==> src/rtl/sr_seq_pkg.sv <==
// Shared types for the shift register sequencer.
// Holds the FSM state encoding and the default register width.
package sr_seq_pkg;

    localparam int NBITS_DEFAULT = 8;

    typedef enum logic [2:0] {
        IDLE,
        CLEAR,
        SHIFT,
        CHECK,
        DONE
    } state_t;

endpackage

==> src/rtl/rr_arbiter2.sv <==
// Two-way round-robin arbiter with a last-grant register.
// Ports: clk, reset (async, active-low), req[1:0], done, done_id -> gnt_id.
import sr_seq_pkg::*;

module rr_arbiter2 (
    input  logic       clk,
    input  logic       reset,
    input  logic [1:0] req,
    input  logic       done,
    input  logic       done_id,
    output logic       gnt_id
);

    logic r_last_grant;

    // On a tie the requester not served last wins.
    always_comb begin
        gnt_id = 1'b0;
        unique case (req)
            2'b01:   gnt_id = 1'b0;
            2'b10:   gnt_id = 1'b1;
            2'b11:   gnt_id = ~r_last_grant;
            default: gnt_id = 1'b0;
        endcase
    end

    // Reset value 1 lets requester 0 win the first tie.
    always_ff @(posedge clk or negedge reset) begin
        if (!reset)
            r_last_grant <= 1'b1;
        else if (done)
            r_last_grant <= done_id;
    end

endmodule

==> src/rtl/shift_reg_sequencer.sv <==
// Loads a granted byte into an external right-shift register, LSB first,
// reads it back and flags a mismatch. Ports: clk, reset (async, active-low),
// req/data0/data1 requester side, abort, sr_po in; sr_reset/sr_en/sr_ser
// to the register, ack/busy/result/err status out.
import sr_seq_pkg::*;

module shift_reg_sequencer #(
    parameter int NBITS = NBITS_DEFAULT
) (
    input  logic             clk,
    input  logic             reset,
    input  logic [1:0]       req,
    input  logic [NBITS-1:0] data0,
    input  logic [NBITS-1:0] data1,
    input  logic             abort,
    input  logic [NBITS-1:0] sr_po,
    output logic             sr_reset,
    output logic             sr_en,
    output logic             sr_ser,
    output logic [1:0]       ack,
    output logic             busy,
    output logic [NBITS-1:0] result,
    output logic             err
);

    localparam int CW = (NBITS > 1) ? $clog2(NBITS) : 1;

    state_t           r_state;
    state_t           w_next;
    logic [CW-1:0]    r_cnt;
    logic [NBITS-1:0] r_shadow;
    logic [NBITS-1:0] r_result;
    logic             r_err;
    logic             r_gnt;
    logic             w_gnt_id;
    logic             w_last;

    assign w_last = (r_cnt == CW'(NBITS - 1));
    assign result = r_result;
    assign err    = r_err;

    rr_arbiter2 u_arb (
        .clk     (clk),
        .reset   (reset),
        .req     (req),
        .done    (r_state == DONE),
        .done_id (r_gnt),
        .gnt_id  (w_gnt_id)
    );

    always_comb begin
        w_next   = r_state;
        sr_reset = 1'b0;
        sr_en    = 1'b0;
        sr_ser   = 1'b0;
        ack      = 2'b00;
        busy     = (r_state != IDLE);
        unique case (r_state)
            IDLE: begin
                if (|req)
                    w_next = CLEAR;
            end
            CLEAR: begin
                sr_reset = 1'b1;
                w_next   = abort ? IDLE : SHIFT;
            end
            SHIFT: begin
                sr_en  = 1'b1;
                sr_ser = r_shadow[r_cnt];
                if (abort)
                    w_next = IDLE;
                else if (w_last)
                    w_next = CHECK;
            end
            CHECK: begin
                w_next = abort ? IDLE : DONE;
            end
            DONE: begin
                ack    = r_gnt ? 2'b10 : 2'b01;
                w_next = IDLE;
            end
            default: w_next = IDLE;
        endcase
    end

    always_ff @(posedge clk or negedge reset) begin
        if (!reset) begin
            r_state  <= IDLE;
            r_cnt    <= '0;
            r_shadow <= '0;
            r_result <= '0;
            r_err    <= 1'b0;
            r_gnt    <= 1'b0;
        end else begin
            r_state <= w_next;
            if (r_state == IDLE && |req) begin
                r_gnt    <= w_gnt_id;
                r_shadow <= w_gnt_id ? data1 : data0;
            end
            // Counter holds at its top value; cleared on entry to SHIFT.
            if (r_state == CLEAR)
                r_cnt <= '0;
            else if (r_state == SHIFT && !w_last && !abort)
                r_cnt <= r_cnt + 1'b1;
            if (r_state == CHECK && !abort) begin
                r_result <= sr_po;
                r_err    <= (sr_po != r_shadow);
            end
        end
    end

endmodule

==> config.mk <==
export PLATFORM = ihp-sg13g2
export DESIGN_NAME = shift_reg_sequencer
export DESIGN_NICKNAME = d
export VERILOG_FILES = /design/src/rtl/sr_seq_pkg.sv /design/src/rtl/rr_arbiter2.sv /design/src/rtl/shift_reg_sequencer.sv
export SDC_FILE = /design/constraint.sdc
export NUM_CORES = 1
export LEC_CHECK = 0
export ABC_CLOCK_PERIOD_IN_PS = 1270
export BUFFER_PORTS_ARGS = -buffer_cell sg13g2_buf_2
export CORE_UTILIZATION = 51
export DETAILED_ROUTE_END_ITERATION = 8
export PLACE_DENSITY_LB_ADDON = 0.08
export SETUP_SLACK_MARGIN = 0.1
export SLEW_MARGIN = 20
export SYNTH_ARGS = -nofsm -noshare
export SYNTH_HDL_FRONTEND = slang
export SYNTH_SLANG_ARGS = --single-unit
==> constraint.sdc <==
create_clock -name clk -period 1.27 [get_ports clk]
set_clock_uncertainty 0.15 [all_clocks]
set_input_delay 0.254 -clock clk [delete_from_list [all_inputs] [get_ports clk]]
set_output_delay 0.254 -clock clk [all_outputs]
set_load 0.01 [all_outputs]
## After elaboration in Yosys (flattened, before gate mapping)

Cells that the tools add are included.

| storage, ports and cells | value |
|---|---|
| bits of input ports | 29 |
| logic and storage cells | 48 |
| memory bits (writable) | 0 |
| bits in latches | 0 |
| ROM bits | 0 |
| output and inout bits | 15 |
| register bits | 25 |
| memories kept | 0 |

| cells by class | value |
|---|---|
| div/mod/pow operators | 0 |
| equal/unequal tests | 10 |
| shifts and indexed selects | 0 |
| $lt $le $gt $ge | 1 |
| muxes and demuxes | 17 |
| bitwise gates (word level) | 1 |
| reduce and logical (&&, ||, !) cells | 11 |
| $mul | 0 |
| add/sub/neg operators | 1 |

Operators by type and width:

| operator | number |
|---|---|
| 2-to-1 mux 3 bit | 6 |
| case mux 3 bit (4 select lines) | 1 |
| 2-to-1 mux 8 bit | 1 |
| != test 8 bit | 1 |
| == test 3 x 2 -> 1 bit, second input constant | 2 |
| == test 3 bit, second input constant | 2 |
| 2-to-1 mux 2 bit | 3 |
| == test 2 bit, second input constant | 2 |
| logical AND 1 bit | 4 |
| < comparator 3 x 4 -> 1 bit, second input constant | 1 |
| 2-to-1 mux 1 bit | 4 |
| adder 3 x 1 -> 3 bit, second input constant | 1 |
| binary-select mux 1 bit (select 3 bit) | 1 |
| == test 3 x 1 -> 1 bit, second input constant | 1 |
| zero test 3 bit | 1 |
| != test 3 bit, second input constant | 1 |
| nonzero test 3 bit | 1 |
| zero test 1 bit | 2 |
| != test 2 x 1 -> 1 bit, second input constant | 1 |
| case mux 1 bit (2 select lines) | 1 |
| AND reduction 2 bit | 1 |
| nonzero test 2 bit | 1 |
| OR reduction 2 bit | 1 |
| NOT 1 bit | 1 |

## Longest topological paths before layout

Gate-level depths: netlist of the first run.

| logic depth | value |
|---|---|
| depth after elaboration | 6 |
| mapped depth | 5 |
| mapped depth without buffers | 4 |

## Modules after synthesis

Synthesis of the first run repeated with hierarchy kept, for this count alone.

| second synthesis, totals | value |
|---|---|
| cells, all modules | 127 |
| area, all modules | 2464.0 µm² |

Modules (own cells, without submodules):

| module | area each (µm²) | cells each | times used |
|---|---|---|---|
| shift_reg_sequencer | 2380.5 | 122 | 1 |
| rr_arbiter2 | 83.5 | 5 | 1 |

## Worst setup path before layout of the first run

OpenSTA, ideal clock, no wires.

| timing path | value |
|---|---|
| path type | register -> output |
| start | register r_cnt[0] |
| end | output sr_ser |
| stages on the path, launching flop included | 4 |
| data required time | 0.866 ns |
| path slack | 0.185 ns |
| data arrival time | 0.681 ns |
| buffers on the path | 0 |
| path through | dfrbpq_1 > mux4_1 > mux2_1 > and2_1 |

| on the way | value |
|---|---|
| longest elaborated chain between the ends | 3 |

RTL lines:

| element | line | source |
|---|---|---|
| start: declaration | shift_reg_sequencer.sv:30 | `logic [CW-1:0] r_cnt;` |
| start signal: assignment | shift_reg_sequencer.sv:104 | `r_cnt <= r_cnt + 1'b1;` |
| binary-select mux 1 bit (select 3 bit) | shift_reg_sequencer.sv:69 | `sr_ser = r_shadow[r_cnt];` |
| 2-to-1 mux 1 bit (implied by the code) | shift_reg_sequencer.sv:69 |  |
| 2-to-1 mux 1 bit | shift_reg_sequencer.sv:58 | `unique case (r_state)` |
| end: declaration | shift_reg_sequencer.sv:19 | `output logic sr_ser,` |

Every way passes these cells. The select of a mux whose other input is x is not followed.

## Final worst setup path of the first run

Ends and elaborated chain as after synthesis.

==> results of run 1 <==
==> registers in the layout, indices dropped and copies added (netlist names) <==
register	count
r_shadow	8
result	8
r_cnt	3
r_state	3
err	1
r_gnt	1
u_arb.r_last_grant	1
==> final cells by class <==
class,instances,area [um2]
Clock buffer,5,45.4
Timing Repair Buffer,61,586
Fill cell,205,1340
Clock inverter,3,16.3
Multi-Input combinational cell,72,1060
Inverter,7,39.9
Sequential cell,25,1230
==> metal layers <==
| layer | GRT usage, % | wire, um |
|---|---|---|
| Metal4 | 0 | 47 |
| Metal3 | 9.73 | 2080 |
| Metal5 | 0 | 0 |
| Metal2 | 14.0 | 2190 |
==> how the worst max path moves through the flow <==
stage / slack [ps] / endpoint / from
final: -80 / sr_ser / r_cnt[0]$_DFFE_PN0P_
after global routing: -150 / sr_ser / r_cnt[0]$_DFFE_PN0P_
after CTS: -90 / sr_ser / r_cnt[0]$_DFFE_PN0P_
after detailed placement: 70 / sr_ser / r_cnt[0]$_DFFE_PN0P_
after global placement: 80 / sr_ser / r_cnt[0]$_DFFE_PN0P_
after floorplan: 190 / sr_ser / r_cnt[0]$_DFFE_PN0P_
==> where the power goes <==
| group | switching, mW | internal (mW) |
|---|---|---|
| registers | 0.175 | 1.55 |
| clock network | 0.163 | 0.0862 |
| logic | 0.401 | 0.666 |
| total | 0.739 | 2.30 |
==> logic make-up after synthesis <==
| group | count (synthesis) | synth area share, % |
|---|---|---|
| AO/OA/AOI/OAI | 10 | 4.29 |
| XOR/XNOR | 8 | 5.00 |
| buffers and inverters | 10 | 3.67 |
| flip-flops | 25 | 52.7 |
| multiplexers | 28 | 23.6 |
| AND/OR/NAND/NOR | 26 | 10.8 |
==> cells in the final DEF (no fill, tap or decap) <==
cell      instances
nand2b_2          3
buf_1            12
buf_4             2
xor2_1            8
a21o_1            1
and2_1            1
nand3_1           1
nor2_1            4
mux2_1           26
o21ai_1           4
inv_1             9
dfrbpq_2          4
nor3_2            1
mux4_1            2
nand2b_1          1
dfrbpq_1         21
a221oi_1          1
nor2b_1           3
nor4_2            2
nor2_2            5
nand2_2           2
a21oi_1           4
buf_8             3
nor4_1            2
inv_2             1
buf_2            49
nand2_1           1
==> what timing repair did <==
| item | 4_1_cts | 5_1_grt |
|---|---|---|
| pin swaps | 1 | 5 |
| setup buffers | 5 | 5 |
| resized for setup | 12 | 8 |
| gates cloned | 0 | 0 |
| endpoints found under the setup margin | 6 | 22 |
| hold buffers | 0 | 0 |
==> stage by stage <==
stage,hold WS [ps],cells,area [um2],setup TNS (ps)
after global routing,50.8,173,2980,-155
after global placement,132,155,2750,0
after floorplan,122,107,2320,0
after CTS,63.6,168,2880,-90.5
final,73.0,173,2980,-84.7
after detailed placement,140,155,2750,0
==> results by group, run 1 <==
Logic synthesis
  – Post-synth net total: about 140
  – Yosys reg bits: 25
  – Synth Cell Area: between 2000 and 2500 um2
  – Most common cell in the synthesized netlist: mux2_1
  – Warnings, synthesis: 1
  – Post-synth top cells: 26 x mux2_1, 25 x dfrbpq_1, 9 x nor2_1, 8 x xor2_1, 7 x inv_1
  – Syn Inst Count: 107
  – Top cells by area, synth: dfrbpq_1 53%, mux2_1 20%, xor2_1 5.0%, mux4_1 3.3%, nor2_1 2.8%
  – Post-synth top flop: dfrbpq_1
  – Distinct cell type count after synthesis: 22
  – Seq/Total Area, Yosys: 52.7%
  – Mean Syn Cell Area: ~22 um2
  – Post-synth top area cell: dfrbpq_1
  – Synth top area share: 52.7%

Routing
  – Drt drc: 0
  – Iteration-0 DRC count of the detailed router: 30
  – First-pass DRT Iterations: 4
  – Routed WL: ~4300 um
  – Vias: 962
  – Vias per cell: 5.56
  – Final ANT Viol Nets: 0
  – WL/cell: 25.0 um

Timing
  – Count of pins over their slew limit: 0
  – RSZ-0062 raised after global routing: true
  – Max-fanout violation count: 0
  – Slew headroom: 90.6%
  – Slew at the pin closest to its max-slew limit: 237 ps
  – Fin crit share: 107%
  – Fmax: between 0.7 and 0.8 GHz
  – Final hold viol count: 0
  – Final worst slack: -84.7 ps
  – Final-report setup violation count: 1
  – Final Critical Period: 1350 ps

Flow run
  – Max capacitance violation total: 0

Clock network
  – Num CTS Buffers: 5
  – Root buf cell: buf_2
  – H-tree depth: 2
  – CTS tree: done
  – TritonCTS Sinks: 25
  – Insertion delay to the later sink of the worst-skew pair: 210 ps
  – Clock buffer depth: 2
  – Clock slew at reported path FFs: 70 ps

Worst setup path
  – Crit. path cell count: 4
  – Crit. End Element: primary output
  – Crit path max-delay family: multiplexers
  – Data required, critical path: 870 ps
  – Worst R2R Setup Slack: 140 ps
  – Crit path max-delay cell type: dfrbpq_2
  – Critical Path Fanout Max: 3
  – CP Launch Type: register
  – Worst flop-to-flop path endpoint: r_cnt[1]$_DFFE_PN0P_
  – CP bufs+invs: 1
  – Critical-path cell list: mux4_1 -> mux2_1 -> and2_1 -> buf_2
  – WS Path Type: register to primary output
  – CP max stage delay: between 200 and 250 ps
  – Crit path arrival time: ~950 ps
  – Worst r2r src: r_cnt[0]$_DFFE_PN0P_
  – R2R cell count: 6

GRT
  – Initial antenna violation count: 0
  – Total gr overflow: 0
  – First-pass GRT wire length: roughly 6500 um
  – Number of global-route vias before repair: 1,046
  – Gr usage total: 5.79%
  – Pin count of the biggest net entering global routing: 9

Placed design
  – Hpwl dp: 3440 um
  – Gpl congestion: 0.516
  – Pre-CTS setup slack: 67.3 ps
  – IO Port Bufs: 43

Worst hold path
  – Hold Crit Class: primary input to register
  – Hold Path Sink: r_state[1]$_DFFE_PN0P_
  – Hold_sp: abort
  – Hold depth: 2

Floorplan
  – I/O pins: 44
  – Die width: 103 um
  – Die height: 103 um
  – # Taps: 0
  – Row count: 17
  – Initial Utilization: between 50% and 60%
  – Core ar.: 4320 um2
  – DIE AREA: 10,500 um2

Final layout
  – Synth-to-Final Area Change: 28.0%
  – Util after Layout: 68.9%
  – Share of cells above drive strength 1: 41.6%
  – Ant diodes: 0
  – Post-layout net count: 201

Pwr
  – Static Leakage: ~100 nW
  – PD cells: 1020 nW/um2
  – Tot Pwr: 3.04 mW
  – VDD IR max: 6530 uV

Run status
  – Failing checks: setup timing
  – Status: complete, but fails checks
(Power assumes the default switching activity.)
==> run 2, diff against run 1 <==
--- a/config.mk
+++ b/config.mk
@@ -5,9 +5,9 @@
 export SDC_FILE = /design/constraint.sdc
 export NUM_CORES = 1
 export LEC_CHECK = 0
-export ABC_CLOCK_PERIOD_IN_PS = 1270
+export ABC_CLOCK_PERIOD_IN_PS = 1100
 export BUFFER_PORTS_ARGS = -buffer_cell sg13g2_buf_2
-export CORE_UTILIZATION = 51
+export CORE_UTILIZATION = 40
 export DETAILED_ROUTE_END_ITERATION = 8
 export PLACE_DENSITY_LB_ADDON = 0.08
 export SETUP_SLACK_MARGIN = 0.1
==> constraint.sdc (replaced) <==
create_clock -name clk -period 1.1 [get_ports clk]
set_clock_uncertainty 0.15 [all_clocks]
set_input_delay 0.22 -clock clk [delete_from_list [all_inputs] [get_ports clk]]
set_output_delay 0.22 -clock clk [all_outputs]
set_load 0.01 [all_outputs]
==> results by group, run 2 (synthesis gave the netlist of run 1 again) <==
Run status
  – Status: complete, but fails checks
  – Failing checks: setup timing

Final layout
  – Most frequent cells in the layout: 50 x buf_2, 26 x mux2_1, 22 x buf_1
  – Non-filler instance count after layout: 192 (+11%)
  – Design area: 3230 um2 (+8.5%)
  – Post-layout net count: 220 (+9.5%)
  – Most common cell after layout, fill and taps aside: buf_2
  – Util after Layout: 59.3% (-9.6 points)
  – Synth-to-Final Area Change: 38.9%
  – Ant diodes: 0 (unchanged)
  – Share of cells above drive strength 1: 42.2% (+0.57 points)

Timing
  – Max-fanout violation count: 0 (unchanged)
  – RSZ-0062 raised after global routing: true
  – Final-report setup violation count: 8 (+7)
  – Final worst slack: -201 ps (-116 ps)
  – Count of pins over their slew limit: 0 (unchanged)
  – Final Critical Period: roughly 1300 ps
  – Final hold viol count: 0 (unchanged)
  – Setup TNS: -281 ps (-196 ps)
  – Fin crit share: 118%
  – Fmax: 0.769 GHz
  – Slew at the pin closest to its max-slew limit: 178 ps (-59.1 ps)
  – Slew headroom: 92.9% (+2.4 points)

Worst setup path
  – WS Path Type: register to primary output
  – Crit path max-delay cell type: mux4_1
  – CP max stage delay: 230 ps (about the same)
  – Data required, critical path: 730 ps (-140 ps)
  – Crit path arrival time: 930 ps (-20 ps)
  – Critical Path Fanout Max: 3 (unchanged)
  – Crit path max-delay family: multiplexers
  – CP Launch Type: register
  – CP bufs+invs: 1 (unchanged)
  – Crit. End Element: primary output
  – Critical-path cell list: mux4_1 -> mux2_1 -> and2_1 -> buf_2

Placed design
  – Placed Area: 2850 um2 (+3.8%)
  – Gpl congestion: 0.516 (unchanged)
  – Hpwl dp: 3470 um (+0.82%)
  – IO Port Bufs: 43 (unchanged)
  – Pre-CTS setup slack: -32.6 ps (-99.8 ps)
  – Placed Cells: 167 (+7.7%)

GRT
  – Number of global-route vias before repair: 1,136 (+8.6%)
  – Initial antenna violation count: 0 (unchanged)
  – Pin count of the biggest net entering global routing: 9 (unchanged)
  – First-pass GRT wire length: 6920 um (+6.1%)
  – Total gr overflow: 0 (unchanged)
  – Gr usage total: 5.21% (-0.58 points)

Routing
  – WL Metal2: 2280 um (+4.3%)
  – Metal3 wire len: 2280 um (+9.3%)
  – First-pass DRT Iterations: 4 (unchanged)
  – Drt drc: 0 (unchanged)
  – Routed WL: 4620 um (+7.0%)
  – Final ANT Viol Nets: 0 (unchanged)
  – DR WL Metal4: 59 um (+26%)
  – Vias per cell: 5.34 (-4.0%)
  – Vias: 1,025 (+6.5%)
  – Iteration-0 DRC count of the detailed router: 38 (+27%)
  – WL/cell: 24.1 um (-3.6%)

Floorplan
  – Core ar.: 5450 um2 (+26%)
  – # Taps: 0 (unchanged)
  – DIE AREA: 12,400 um2 (+18%)
  – I/O pins: 44 (unchanged)
  – Initial Utilization: 42.7% (-11 points)
  – Die width: 111 um (+8.5%)
  – Row count: 19 (+2)
  – Die height: 111 um (+8.5%)

Clock network
  – Post-CTS Hold Fix Bufs: 0 (unchanged)
  – H-tree depth: 2 (unchanged)
  – Num CTS Buffers: 5 (unchanged)
  – Root buf cell: buf_4
  – Insertion delay to the later sink of the worst-skew pair: 200 ps (about the same)
  – CTS tree: done
  – Clock buffer depth: 2 (unchanged)
  – TritonCTS Sinks: 25 (unchanged)
  – Clock slew at reported path FFs: 50 ps (-20 ps)

Pwr
  – PD cells: 1190 nW/um2 (+17%)
  – Static Leakage: 162 nW (+55%)
  – VDD IR max: 10,700 uV (+64%)

Flow run
  – Max capacitance violation total: 0 (unchanged)

Worst hold path
  – Hold Crit Class: primary input to register
run 2: final timing paths:
kind / startpoint / endpoint / slack [ps] / cells after the start
min reg2reg: u_arb.r_last_grant$_DFFE_PN1P_ / u_arb.r_last_grant$_DFFE_PN1P_ / 150 / 2
max in group asynchronous: reset / result[5]$_DFFE_PN0P_ / 500 / 2
max: r_cnt[0]$_DFFE_PN0P_ / sr_ser / -200 / 4
max reg2reg: r_state[2]$_DFFE_PN0P_ / result[0]$_DFFE_PN0P_ / -20 / 5
min in group asynchronous: reset / r_shadow[1]$_DFFE_PN0P_ / 100 / 1
min: abort / r_state[1]$_DFFE_PN0P_ / 70 / 2
run 2: per-layer routing:
metal	vias up	share of wire, %	track usage (%)
Metal2	444	49	11.4
Metal5	-	0	0
Metal1	566	-	-
Metal3	15	49	9.47
Metal4	0	1.3	0.156
run 2: cell type report:
cell class / instances / area [um2]
Sequential cell: 25 / 1230
Fill cell: 287 / 2220
Multi-Input combinational cell: 72 / 1060
Clock buffer: 5 / 72.6
Inverter: 7 / 43.5
Clock inverter: 3 / 16.3
Timing Repair Buffer: 80 / 802
run 2: metrics by stage:
stage	hold WS, ps	power (mW)
floorplan	122	2.69
global placement	136	3.15
detailed placement	142	3.17
CTS	55.5	3.65
global route	60.3	4.06
finish	72.9	3.84
run 2: what timing repair did:
item                                    CTS  global route
pin swaps                                 4             7
gates resized for setup                  17            13
setup buffers                             5            12
endpoints found under the setup margin   25            29
run 2: report_power, final:
group / internal (mW) / total (mW) / switching (mW)
clock: 0.176 / 0.378 / 0.201
combinational: 0.927 / 1.50 / 0.569
sequential: 1.79 / 1.97 / 0.174
==> run 3, diff against run 2 <==
--- a/config.mk
+++ b/config.mk
@@ -5,8 +5,9 @@
 export SDC_FILE = /design/constraint.sdc
 export NUM_CORES = 1
 export LEC_CHECK = 0
-export ABC_CLOCK_PERIOD_IN_PS = 1100
+export ABC_CLOCK_PERIOD_IN_PS = 1200
 export BUFFER_PORTS_ARGS = -buffer_cell sg13g2_buf_2
+export CAP_MARGIN = 40
 export CORE_UTILIZATION = 40
 export DETAILED_ROUTE_END_ITERATION = 8
 export PLACE_DENSITY_LB_ADDON = 0.08
==> constraint.sdc (replaced) <==
create_clock -name clk -period 1.2 [get_ports clk]
set_clock_uncertainty 0.15 [all_clocks]
set_input_delay 0.24 -clock clk [delete_from_list [all_inputs] [get_ports clk]]
set_output_delay 0.24 -clock clk [all_outputs]
set_load 0.01 [all_outputs]
==> results by group, run 3 (synthesis gave the netlist of run 1 again) <==
Run status
  – Status: complete, but fails checks
  – Failing checks: setup timing

Clock network
  – Clock buffer depth: 2 (unchanged)
  – Post-CTS Hold Fix Bufs: 0 (unchanged)
  – H-tree depth: 2 (unchanged)
  – Insertion delay to the later sink of the worst-skew pair: 190 ps (about the same)
  – TritonCTS Sinks: 25 (unchanged)
  – Root buf cell: buf_4
  – Num CTS Buffers: 5 (unchanged)
  – Clock slew at reported path FFs: 50 ps (about the same)
  – CTS tree: done

Routing
  – Final ANT Viol Nets: 0 (unchanged)
  – First-pass DRT Iterations: 4 (unchanged)
  – WL Metal2: 2370 um (+3.8%)
  – Metal3 wire len: 2230 um (-2.0%)
  – Max Used Layer: Metal4
  – Routed WL: 4820 um (+4.2%)
  – Vias: 1,033 (+0.78%)
  – Iteration-0 DRC count of the detailed router: 50 (+32%)
  – DR WL Metal4: 214 um (+260%)
  – WL/cell: 24.9 um (+3.7%)
  – Vias per cell: 5.35 (+0.26%)
  – Drt drc: 0 (unchanged)

Worst setup path
  – CP max stage delay: 230 ps (about the same)
  – Crit path max-delay family: multiplexers
  – Crit path max-delay cell type: mux4_1
  – Critical Path Fanout Max: 3 (unchanged)
  – CP bufs+invs: 1 (unchanged)
  – Critical-path cell list: mux4_1 -> mux2_1 -> and2_1 -> buf_2
  – Worst R2R Setup Slack: 40 ps (+60 ps)
  – Data required, critical path: 810 ps (+80 ps)
  – CP Launch Type: register
  – WS Path Type: register to primary output
  – Crit. End Element: primary output
  – Crit path arrival time: 920 ps (about the same)

Timing
  – Slew headroom: 91.6% (-1.3 points)
  – Final Critical Period: 1310 ps
  – RSZ-0062 raised after global routing: true
  – Count of pins over their slew limit: 0 (unchanged)
  – Slew at the pin closest to its max-slew limit: 210 ps (+32.2 ps)
  – Setup TNS: -113 ps (+168 ps)
  – Final hold viol count: 0 (unchanged)
  – Fmax: 0.762 GHz
  – Final-report setup violation count: 1 (-7)
  – Fin crit share: 109%
  – Final worst slack: -113 ps (+88.2 ps)
  – Max-fanout violation count: 0 (unchanged)

GRT
  – Gr usage total: 5.40% (+0.18 points)
  – Total gr overflow: 0 (unchanged)
  – Initial antenna violation count: 0 (unchanged)
  – Number of global-route vias before repair: 1,126 (-0.88%)
  – First-pass GRT wire length: 7070 um (+2.2%)
  – Pin count of the biggest net entering global routing: 9 (unchanged)

Final layout
  – Post-layout net count: 221 (+0.45%)
  – Ant diodes: 0 (unchanged)
  – Reg area: 1230 um2 (unchanged)
  – Design area: 3240 um2 (+0.34%)
  – Most common cell after layout, fill and taps aside: buf_2
  – Share of cells above drive strength 1: 42.5% (+0.30 points)
  – FILL cells: 301 (+4.9%)
  – Non-filler instance count after layout: 193 (+0.52%)
  – Most frequent cells in the layout: 48 x buf_2, 26 x mux2_1, 25 x buf_1
  – Synth-to-Final Area Change: 39.3%
  – Multi-input logic area: 1070 um2 (+1.0%)
  – Util after Layout: 59.5% (+0.20 points)

Worst hold path
  – Hold Crit Class: primary input to register

Floorplan
  – I/O pins: 44 (unchanged)
  – Core ar.: 5450 um2 (unchanged)
  – # Taps: 0 (unchanged)
  – Row count: 19 (unchanged)
  – Die height: 111 um (unchanged)
  – Initial Utilization: 42.7% (unchanged)
  – DIE AREA: 12,400 um2 (unchanged)
  – Die width: 111 um (unchanged)

Flow run
  – Max capacitance violation total: 0 (unchanged)

Placed design
  – IO Port Bufs: 43 (unchanged)
  – Hpwl dp: 3560 um (+2.6%)
  – Placed Area: 2780 um2 (-2.7%)
  – Placed Cells: 157 (-6.0%)
  – Gpl congestion: 0.521 (+1.1%)

Pwr
  – Sequential Power Share: 52.7% (+1.5 points)
  – Gate power share: 37.6% (-1.3 points)
  – Switch Pwr: 833 uW (-12%)
  – Internal cell power: 2.64 mW (-8.9%)
  – PD cells: 1070 nW/um2 (-9.9%)
  – VDD IR max: 8750 uV (-18%)
  – Switching Share: 24.0% (-0.58 points)
  – Static Leakage: 159 nW (-1.8%)
  – Clock Power Share: 9.7% (about the same)
==> run 3: cell types whose count changed in the layout (fill, tap and decap cells not counted), sizes merged <==
cell,before,now
buf,85,86
==> run 3: final timing paths <==
| check | startpoint | to | depth (start not counted) |
|---|---|---|---|
| worst max-delay path | r_cnt[0]$_DFFE_PN0P_ | sr_ser | 4 |
| max in group asynchronous | reset | r_state[0]$_DFFE_PN0P_ | 2 |
| min in group asynchronous | reset | r_cnt[0]$_DFFE_PN0P_ | 1 |
| worst min register to register | u_arb.r_last_grant$_DFFE_PN1P_ | u_arb.r_last_grant$_DFFE_PN1P_ | 2 |
| worst max register to register | r_state[2]$_DFFE_PN0P_ | r_cnt[1]$_DFFE_PN0P_ | 6 |
| worst min-delay path | abort | r_state[1]$_DFFE_PN0P_ | 2 |
==> run 3: cell type report <==
class / count / area share [%]
Clock inverter: 3 / 0.504
Multi-Input combinational cell: 72 / 33.1
Sequential cell: 25 / 38.0
Timing Repair Buffer: 81 / 24.9
Clock buffer: 5 / 2.24
Inverter: 7 / 1.23
==> run 3: per-layer routing <==
layer   vias up  global-route usage, %
Metal1      567                      -
Metal2      442                   13.3
Metal3       24                   8.83
Metal4        0                      0
Metal5        -                      0
==> run 3: metrics by stage <==
stage	power [mW]	setup slack, ps	hold WS, ps
after floorplan	2.46	129	122
after global placement	2.82	53.4	140
after detailed placement	2.85	46.5	142
after CTS	3.33	-126	72.0
after global routing	3.67	-171	71.4
final	3.47	-113	75.8
==> run 3: what timing repair did <==
item,4_1_cts,5_1_grt
gates resized for setup,18,15
setup buffers,11,17
gates cloned,0,0
endpoints found under the setup margin,7,26
pin swaps,6,10
==> run 3: power by group through the flow <==
stage / Sequential [mW] / Combinational [mW] / Clock, mW
floorplan: 1.82 / 0.638 / 0
global placement: 1.85 / 0.979 / 0
detailed placement: 1.85 / 0.994 / 0
CTS: 1.84 / 1.15 / 0.348
global route: 1.87 / 1.42 / 0.378
finish: 1.83 / 1.31 / 0.337
==> run 3: worst register-to-register path, stage delays in order (launching register included) <==
cell and delay, ps:
dfrbpq_2 210, nand2b_2 120, buf_2 90, buf_8 70, nor4_2 170, nor2b_1 150
a221oi_1 70
